`src/rtl/spi_rdid_slave.sv`:
```
// SPI flash-side responder for the RDID (0x9F) command, mode 0.
// The SPI pins are oversampled by clk and are never used as clocks.
module spi_rdid_slave #(
    parameter logic [7:0] MANUF_ID    = 8'h20,
    parameter logic [7:0] MEM_TYPE    = 8'h20,
    parameter logic [7:0] MEM_CAP     = 8'h15,
    parameter int         SYNC_STAGES = 2
) (
    input  logic       clk,
    input  logic       reset,
    input  logic       spi_clk,
    input  logic       spi_cs_n,
    input  logic       spi_mosi,
    output logic       spi_miso,
    output logic       spi_miso_oe,
    output logic       cmd_valid,
    output logic [7:0] cmd_byte,
    output logic       rdid_done,
    output logic       bad_cmd,
    output logic       busy
);

    localparam logic [7:0]  RDID_CMD = 8'h9F;
    localparam logic [23:0] JEDEC_ID = {MANUF_ID, MEM_TYPE, MEM_CAP};

    typedef enum logic [1:0] {
        IDLE,
        CMD,
        RESP,
        IGNORE
    } state_t;

    state_t state, state_next;

    logic [SYNC_STAGES-1:0] sclk_sync, cs_sync, mosi_sync;
    logic sclk_s, cs_s, mosi_s;
    logic sclk_d, cs_d;
    logic sclk_rise, sclk_fall, cs_rise;

    logic [6:0]  cmd_shift;
    logic [7:0]  cmd_next;
    logic [2:0]  bit_cnt;
    logic [23:0] id_shift;
    logic [4:0]  resp_cnt;
    logic        first_fall;
    logic        cs_armed;
    logic        cmd_done;
    logic        resp_wrap;

    // Synchronizers reset to the bus idle levels so no false edge follows reset.
    always_ff @(posedge clk or negedge reset) begin
        if (!reset) begin
            sclk_sync <= '0;
            cs_sync   <= '1;
            mosi_sync <= '0;
            sclk_d    <= 1'b0;
            cs_d      <= 1'b1;
        end else begin
            // NOTE: non-blocking assignments let every flop in the chain sample the old value.
            sclk_sync <= {sclk_sync[SYNC_STAGES-2:0], spi_clk};
            cs_sync   <= {cs_sync[SYNC_STAGES-2:0], spi_cs_n};
            mosi_sync <= {mosi_sync[SYNC_STAGES-2:0], spi_mosi};
            sclk_d    <= sclk_s;
            cs_d      <= cs_s;
        end
    end

    assign sclk_s = sclk_sync[SYNC_STAGES-1];
    assign cs_s   = cs_sync[SYNC_STAGES-1];
    assign mosi_s = mosi_sync[SYNC_STAGES-1];

    // SPI clock edges only count while the synced chip select is asserted.
    assign sclk_rise = sclk_s & ~sclk_d & ~cs_s;
    assign sclk_fall = ~sclk_s & sclk_d & ~cs_s;
    assign cs_rise   = cs_s & ~cs_d;

    assign cmd_next  = {cmd_shift, mosi_s};
    assign resp_wrap = (state == RESP) && sclk_rise && (resp_cnt == 5'd23);

    always_ff @(posedge clk or negedge reset) begin
        if (!reset) state <= IDLE;
        else        state <= state_next;
    end

    always_comb begin
        // NOTE: defaults first so no path through this block can infer a latch.
        state_next = state;
        cmd_done   = 1'b0;
        case (state)
            IDLE: begin
                if (cs_armed && !cs_s) state_next = CMD;
            end
            CMD: begin
                if (sclk_rise && (bit_cnt == 3'd7)) begin
                    cmd_done   = 1'b1;
                    state_next = (cmd_next == RDID_CMD) ? RESP : IGNORE;
                end
            end
            RESP, IGNORE: ;
            default: state_next = IDLE;
        endcase
        // Chip-select release aborts everything, including a completing command byte.
        if (cs_rise) begin
            state_next = IDLE;
            cmd_done   = 1'b0;
        end
    end

    always_ff @(posedge clk or negedge reset) begin
        if (!reset) begin
            spi_miso    <= 1'b0;
            spi_miso_oe <= 1'b0;
            cmd_valid   <= 1'b0;
            cmd_byte    <= 8'h00;
            rdid_done   <= 1'b0;
            bad_cmd     <= 1'b0;
            cmd_shift   <= '0;
            bit_cnt     <= '0;
            id_shift    <= '0;
            resp_cnt    <= '0;
            first_fall  <= 1'b0;
            cs_armed    <= 1'b0;
        end else begin
            cmd_valid   <= cmd_done;
            bad_cmd     <= cmd_done && (cmd_next != RDID_CMD);
            rdid_done   <= resp_wrap && !cs_rise;
            spi_miso_oe <= (state_next == RESP);
            // A new transfer needs CS seen high in IDLE before it is seen low.
            cs_armed    <= (state_next == IDLE) && (cs_armed || cs_s);

            if (cmd_done) cmd_byte <= cmd_next;

            if (state_next == IDLE || state_next == IGNORE) begin
                cmd_shift  <= '0;
                bit_cnt    <= '0;
                resp_cnt   <= '0;
                spi_miso   <= 1'b0;
                first_fall <= 1'b0;
            end else if (state == CMD) begin
                if (sclk_rise) begin
                    cmd_shift <= cmd_next[6:0];
                    bit_cnt   <= bit_cnt + 3'd1;
                end
                if (cmd_done) begin
                    id_shift   <= JEDEC_ID;
                    resp_cnt   <= '0;
                    first_fall <= 1'b1;
                end
            end else if (state == RESP) begin
                if (sclk_fall) begin
                    if (first_fall) begin
                        spi_miso   <= id_shift[23];
                        first_fall <= 1'b0;
                    end else begin
                        id_shift <= {id_shift[22:0], 1'b0};
                        spi_miso <= id_shift[22];
                    end
                end
                // Reload on the 24th rise so the next fall restarts the ID with no gap.
                if (sclk_rise) begin
                    if (resp_cnt == 5'd23) begin
                        resp_cnt   <= '0;
                        id_shift   <= JEDEC_ID;
                        first_fall <= 1'b1;
                    end else begin
                        resp_cnt <= resp_cnt + 5'd1;
                    end
                end
            end
        end
    end

    assign busy = (state != IDLE);

endmodule

```
`config.mk`:
```
export PLATFORM = ihp-sg13g2
export DESIGN_NAME = spi_rdid_slave
export DESIGN_NICKNAME = d
export VERILOG_FILES = /design/src/rtl/spi_rdid_slave.sv
export SDC_FILE = /design/constraint.sdc
export NUM_CORES = 1
export LEC_CHECK = 0
export ABC_CLOCK_PERIOD_IN_PS = 1900
export BUFFER_PORTS_ARGS = -buffer_cell sg13g2_buf_1
export CORE_MARGIN = 24
export CORE_UTILIZATION = 35
export CTS_CLUSTER_DIAMETER = 120
export DETAILED_ROUTE_END_ITERATION = 8
export PLACE_DENSITY = 0.5
export SYNTH_ARGS = -nofsm -noshare
export SYNTH_HDL_FRONTEND = slang
export SYNTH_SLANG_ARGS = --single-unit
```
`constraint.sdc`:
```
create_clock -name clk -period 1.9 [get_ports clk]
set_clock_uncertainty 0.15 [all_clocks]
set_input_delay 0.57 -clock clk [delete_from_list [all_inputs] [get_ports clk]]
set_output_delay 0.57 -clock clk [all_outputs]
set_load 0.01 [all_outputs]
```
=== After elaboration in Yosys (flattened, before gate mapping) ===
Cells that the tools add are included.

* Bits of input ports: 5
* Bits in registers: 64
* RAM bits: 0
* Bits in read-only memories: 0
* Bits in latches: 0
* Memories kept: 0
* Logic and storage cells: 106

* Reductions and logical operators: 26
* Equal/unequal tests: 11
* Bitwise gates (word level): 10
* Muxes and demuxes: 39
* Magnitude comparators: 0
* Shift-type cells: 0
* $add $sub $neg: 2
* Multiply operators: 0
* Divide/modulo/power cells: 0

{| class="wikitable"
|+ Operators by type and width
! kind !! count
|-
| 24-bit 2-to-1 mux || 7
|-
| 5-bit 2-to-1 mux || 6
|-
| 7-bit 2-to-1 mux || 3
|-
| 1-bit 2-to-1 mux || 16
|-
| 2-bit nonzero test || 6
|-
| 3-bit 2-to-1 mux || 3
|-
| 3-bit AND reduction || 3
|-
| 8-bit equality test, second input constant || 1
|-
| 8-bit inequality test, second input constant || 1
|-
| 1-bit logical AND || 7
|-
| 2-bit equality test, second input constant || 3
|-
| 2-bit 2-to-1 mux || 3
|-
| 3-bit nonzero test || 2
|-
| 5-bit by 1-bit adder with 5-bit output, second input constant || 1
|-
| 1-bit AND || 5
|-
| 5-bit equality test, second input constant || 1
|-
| 1-bit inverter || 5
|-
| 2-bit zero test || 2
|-
| 2-bit inequality test, second input constant || 2
|-
| 2-bit one-hot mux with 2 select lines || 1
|-
| 2-bit AND reduction || 2
|-
| 3-bit by 1-bit adder with 3-bit output, second input constant || 1
|-
| 3-bit equality test, second input constant || 1
|-
| 3-bit inequality test, second input constant || 1
|-
| 3 further kinds || 5
|}

=== Logic depth before layout (Yosys ltp) ===
* Word-level depth: 11
* Depth in mapped cells: 8

=== Worst setup path before layout ===
OpenSTA, ideal clock, no wires.

* Path type: register -> register
* Start: register cs_sync[1]
* End: register id_shift[22]
* Clock period less this slack: 1.394 ns
* Setup slack: 0.506 ns
* Data arrival time: 1.122 ns
* Stages on the path, launching flop included: 9
* Path through: dfrbpq_1 > nand3b_1 > nor3_1 > a21o_1 > buf_4 > and3_1 > buf_8 > buf_16 > o21ai_1

* Cells in the longest elaborated chain, start to end: 10

{| class="wikitable"
|+ Ends and longest elaborated chain
! what !! RTL line !! text
|-
| start, declared || 35 || <nowiki>logic [SYNC_STAGES-1:0] sclk_sync, cs_sync, mosi_sync;</nowiki>
|-
| start signal, assigned || 61 || <nowiki>cs_sync <= {cs_sync[SYNC_STAGES-2:0], spi_cs_n};</nowiki>
|-
| 1-bit inverter || 73, 74 ||
|-
| 1-bit AND || 73 || <nowiki>assign sclk_rise = sclk_s & ~sclk_d & ~cs_s;</nowiki>
|-
| 1-bit logical AND || 94 || <nowiki>if (sclk_rise && (bit_cnt == 3'd7)) begin</nowiki>
|-
| 2-bit 2-to-1 mux || 94 ||
|-
| 2-bit one-hot mux with 2 select lines || 89 || <nowiki>case (state)</nowiki>
|-
| 2-bit 2-to-1 mux || 103 || <nowiki>if (cs_rise) begin</nowiki>
|-
| 2-bit equality test / 2-bit zero test (equally long branches) || 133 || <nowiki>if (state_next == IDLE || state_next == IGNORE) begin</nowiki>
|-
| 1-bit logical OR || 133 ||
|-
| 1-bit inverter (no line) || n/a ||
|-
| 3-bit AND reduction (no line) || n/a ||
|-
| end signal, assigned || 155 || <nowiki>id_shift <= {id_shift[22:0], 1'b0};</nowiki>
|-
| end, declared || 43 || <nowiki>logic [23:0] id_shift;</nowiki>
|}

Parallel ways exist; a longest one is shown, timed or not. The select of a mux whose other input is x is not followed.
A chain may end at the register's enable or synchronous reset.

=== Final worst setup path ===
* Start: register cs_sync[1]
* End: register id_shift[9]

* Cells in the longest elaborated chain, start to end: 10

{| class="wikitable"
|+ Ends and longest elaborated chain
! what !! RTL line !! text
|-
| 1-bit inverter || 73 ||
|-
| 1-bit AND || 73 ||
|-
| 1-bit logical AND || 94 ||
|-
| 2-bit 2-to-1 mux || 94 ||
|-
| 2-bit one-hot mux with 2 select lines || 89 ||
|-
| 2-bit 2-to-1 mux * || 103 ||
|-
| named net state_next[1] || 33 || <nowiki>state_t state, state_next;</nowiki>
|-
| 2-bit equality test / 2-bit zero test (equally long branches) || 133 ||
|-
| 1-bit logical OR * || 133 ||
|-
| 1-bit inverter (no line) * || n/a ||
|-
| 3-bit AND reduction (no line) * || n/a ||
|}

The timed path passes the listed nets; every way through them passes the cells marked *. The select of a mux whose other input is x is not followed.

==> flow_summary.yaml <==
logic_synthesis:
  synth.top_cell.area_share: 0.625
  syn-cell-area_mm2: 0.00501
  synthCells: 265
  syn-num-nets: 270
  synth_compound_area_frac: 0.0937
  synth_comb_area_leader: "simple AND/OR/NAND/NOR gates"
  synth_xor_area_frac: 0.0116
  synth.avg_cell_area_um2: 18.9
  ys_seq_area_frac: 0.625
  synth-main-ff-cell: "dfrbpq_1"
  yosysTopAreaCell: "dfrbpq_1"
  synth_mux_area_frac: 0.0253
  yosys.area_share.simple: 0.173
  ys_ff_latch: 64
  synth_area_leaders: "dfrbpq_1 63%, nand3_1 5.1%, o21ai_1 4.7%"
  yosysWarningCount: 1
  yosys.cell_types.count: 34
  synthTopCellsByCount: "64 x dfrbpq_1, 35 x inv_1, 28 x nand3_1"
  synth_most_common_cell: "dfrbpq_1"
layout:
  drive_gt1_frac: 0.0892
  register_area_mm2: 0.00314
  nNetsFinal: 321
  fin_area_mm2: 0.00557
  fillers: 879
  multiInputGateArea_mm2: 0.00152
  n_antenna_cell: 0
  layout-area-overhead-vs-synth_pct: 11.1
floorplanning:
  num_io_pins: 19
  die-height_um: 168
  die_area_mm2: 0.0281
  fp.dieW_um: 168
  initial_core_util: 0.358
  row_count: 31
  core-area_mm2: 0.0140
  tap_cells: 0
clocking:
  cts_hold_buf: 0
  clk_path_buf_depth: 2
  cts_tree: "done"
  htreeDepth: 4
  clkTransAtPathRegs_ns: 0.03
  cts_sinks: 64
  insertion_delay_ns: 0.33
  cts_root_buf: "buf_4"
  cts_setup_buffers: 0
  cts_resized: 0
  cts_buffers: 17
critical_path:
  r2r-end: "id_shift[9]"
  r2r_cells: 6
  end_kind: "register"
  crit_path_start_kind: "register"
  crit_required_ns: 1.97
  crit_type: "register to register"
  rrSetupSlack_ns: 0.20
  reg2reg_from: "cs_sync[1]"
  worstPathArrival_ns: 1.77
  crit_path_max_fanout: 8
min_path:
  hold_depth: 0
  hp-class: "register to register"
  worstHoldStart: "mosi_sync[0]"
  whs_endpoint: "mosi_sync[1]"
drt:
  drc: 0
  vias_per_cell: 6.06
  firstDrtPassIters: 4
  drtIter0Drc: 98
  wl_per_cell_um: 23.8
  antenna_left: 0
  totalWireLength_mm: 7.49
  via_count: 1904
global_routing:
  grt_pass1_vias: 1991
  grt_first_pass_wirelength_mm: 12.3
  grt_util_metal3: 0.0640
  use_metal4: 0
  grt.total_usage: 0.0392
  overflow: 0
  grt_max_degree: 17
  antenna_found_initial: 0
  gr-max-usage-layer: "Metal2"
  gr-usage-metal2: 0.0962
timing:
  fin_crit_ns: 1.70
  tightest_slew_ns: 0.317
  finalSetupTns_ns: 0
  hold_violations: 0
  drv_fanout: 1
  setup_violations: 0
  max_freq_mhz: 587
  fin_crit_sh: 0.897
  slew_headroom: 0.873
  maxSlewViolCount: 0
  grt_setup_unrepaired: "false"
job:
  maxCapViolCount: 0
pwr:
  ir_drop_v: 0.00817
  leakage_nw: 551
  power.density_mw_per_mm2: 553
placed_design:
  gp_congestion: 0.489
  io_buffers: 18
  dpl_cell_area_mm2: 0.00518
  dpl.hpwl_mm: 5.62
status:
  violations: "fanout limit"
  outcome: "finished, violations left"
[through the flow]
| step | hold WS [ns] | instances | worst slack (ns) | utilization | power, mW |
|---|---|---|---|---|---|
| 6_report | 0.0425 | 314 | 0.196 | 0.398 | 3.08 |
| 5_1_grt | 0.0434 | 314 | 0.0125 | 0.398 | 3.20 |
| 4_1_cts | 0.0428 | 314 | 0.173 | 0.398 | 3.11 |
| 3_5_place_dp | 0.0342 | 297 | 0.186 | 0.370 | 2.12 |
| 3_3_place_gp | 0.0344 | 297 | 0.238 | 0.370 | 2.11 |
| 2_1_floorplan | 0.0336 | 265 | 0.506 | - | 2.04 |
[metal layers]
layer   part of all wire  wire (µm)
Metal4            0.0065         49
Metal3              0.46       3420
Metal5                 0          0
Metal2              0.54       4020
[power breakdown]
group	internal, mW	switching (mW)
Sequential	1.85	0.0167
Combinational	0.0766	0.148
Clock	0.633	0.356
Total	2.56	0.520
[state kept, by name, indices dropped and copies added, names as in the netlist, 3 cells and up]
name and flops:
bit_cnt 3, cmd_byte 8, cmd_shift 7, id_shift 24, resp_cnt 5
[logic make-up (layout without fill, tap and decap cells)]
family          count (synthesis)  after routing
xor+xnor                        4              4
flops                          64             64
compound gates                 48             48
buf+inv                        45             94
mux                             7              7
simple gates                   97             97
[worst max-delay path, cell delays in order (launching register included)]
cell and delay, ns:
dfrbpq_1 0.24, nand3b_1 0.24, or4_1 0.35, nand2_2 0.11, and3_1 0.25, buf_2 0.17
o21ai_1 0.07
[worst max path at each step]
stage / startpoint / end / slack [ns]
floorplan: cs_sync[1] / id_shift[22] / 0.51
global placement: cs_sync[1] / id_shift[8] / 0.24
detailed placement: cs_sync[1] / id_shift[9] / 0.19
CTS: cs_sync[1] / id_shift[8] / 0.17
global route: cs_sync[1] / id_shift[14] / 0.01
finish: cs_sync[1] / id_shift[9] / 0.20
[area by class of cell]
type                            instances  area share
Sequential cell                        64       0.563
Inverter                               35      0.0342
Clock buffer                           17      0.0703
Timing Repair Buffer                   42      0.0593
Multi-Input combinational cell        156       0.274
[layout by cell type, fill, tap and decap left out, drive strengths merged]
cell | Yosys | routed
a21oi | 11 | 11
mux2 | 7 | 7
nor2b | 3 | 3
nor3 | 1 | 1
buf | 10 | 59
nand3 | 28 | 28
or2 | 2 | 2
dfrbpq | 64 | 64
nand4 | 2 | 2
a22oi | 7 | 7
xnor2 | 2 | 2
nand3b | 2 | 2
xor2 | 2 | 2
and3 | 4 | 4
a21o | 3 | 3
nand2b | 4 | 4
nor2 | 10 | 10
a221oi | 1 | 1
and2 | 5 | 5
o21ai | 26 | 26
or3 | 3 | 3
nand2 | 28 | 28
nor4 | 4 | 4
or4 | 1 | 1
inv | 35 | 35
No activity file was read; power rests on OpenSTA's default activity.
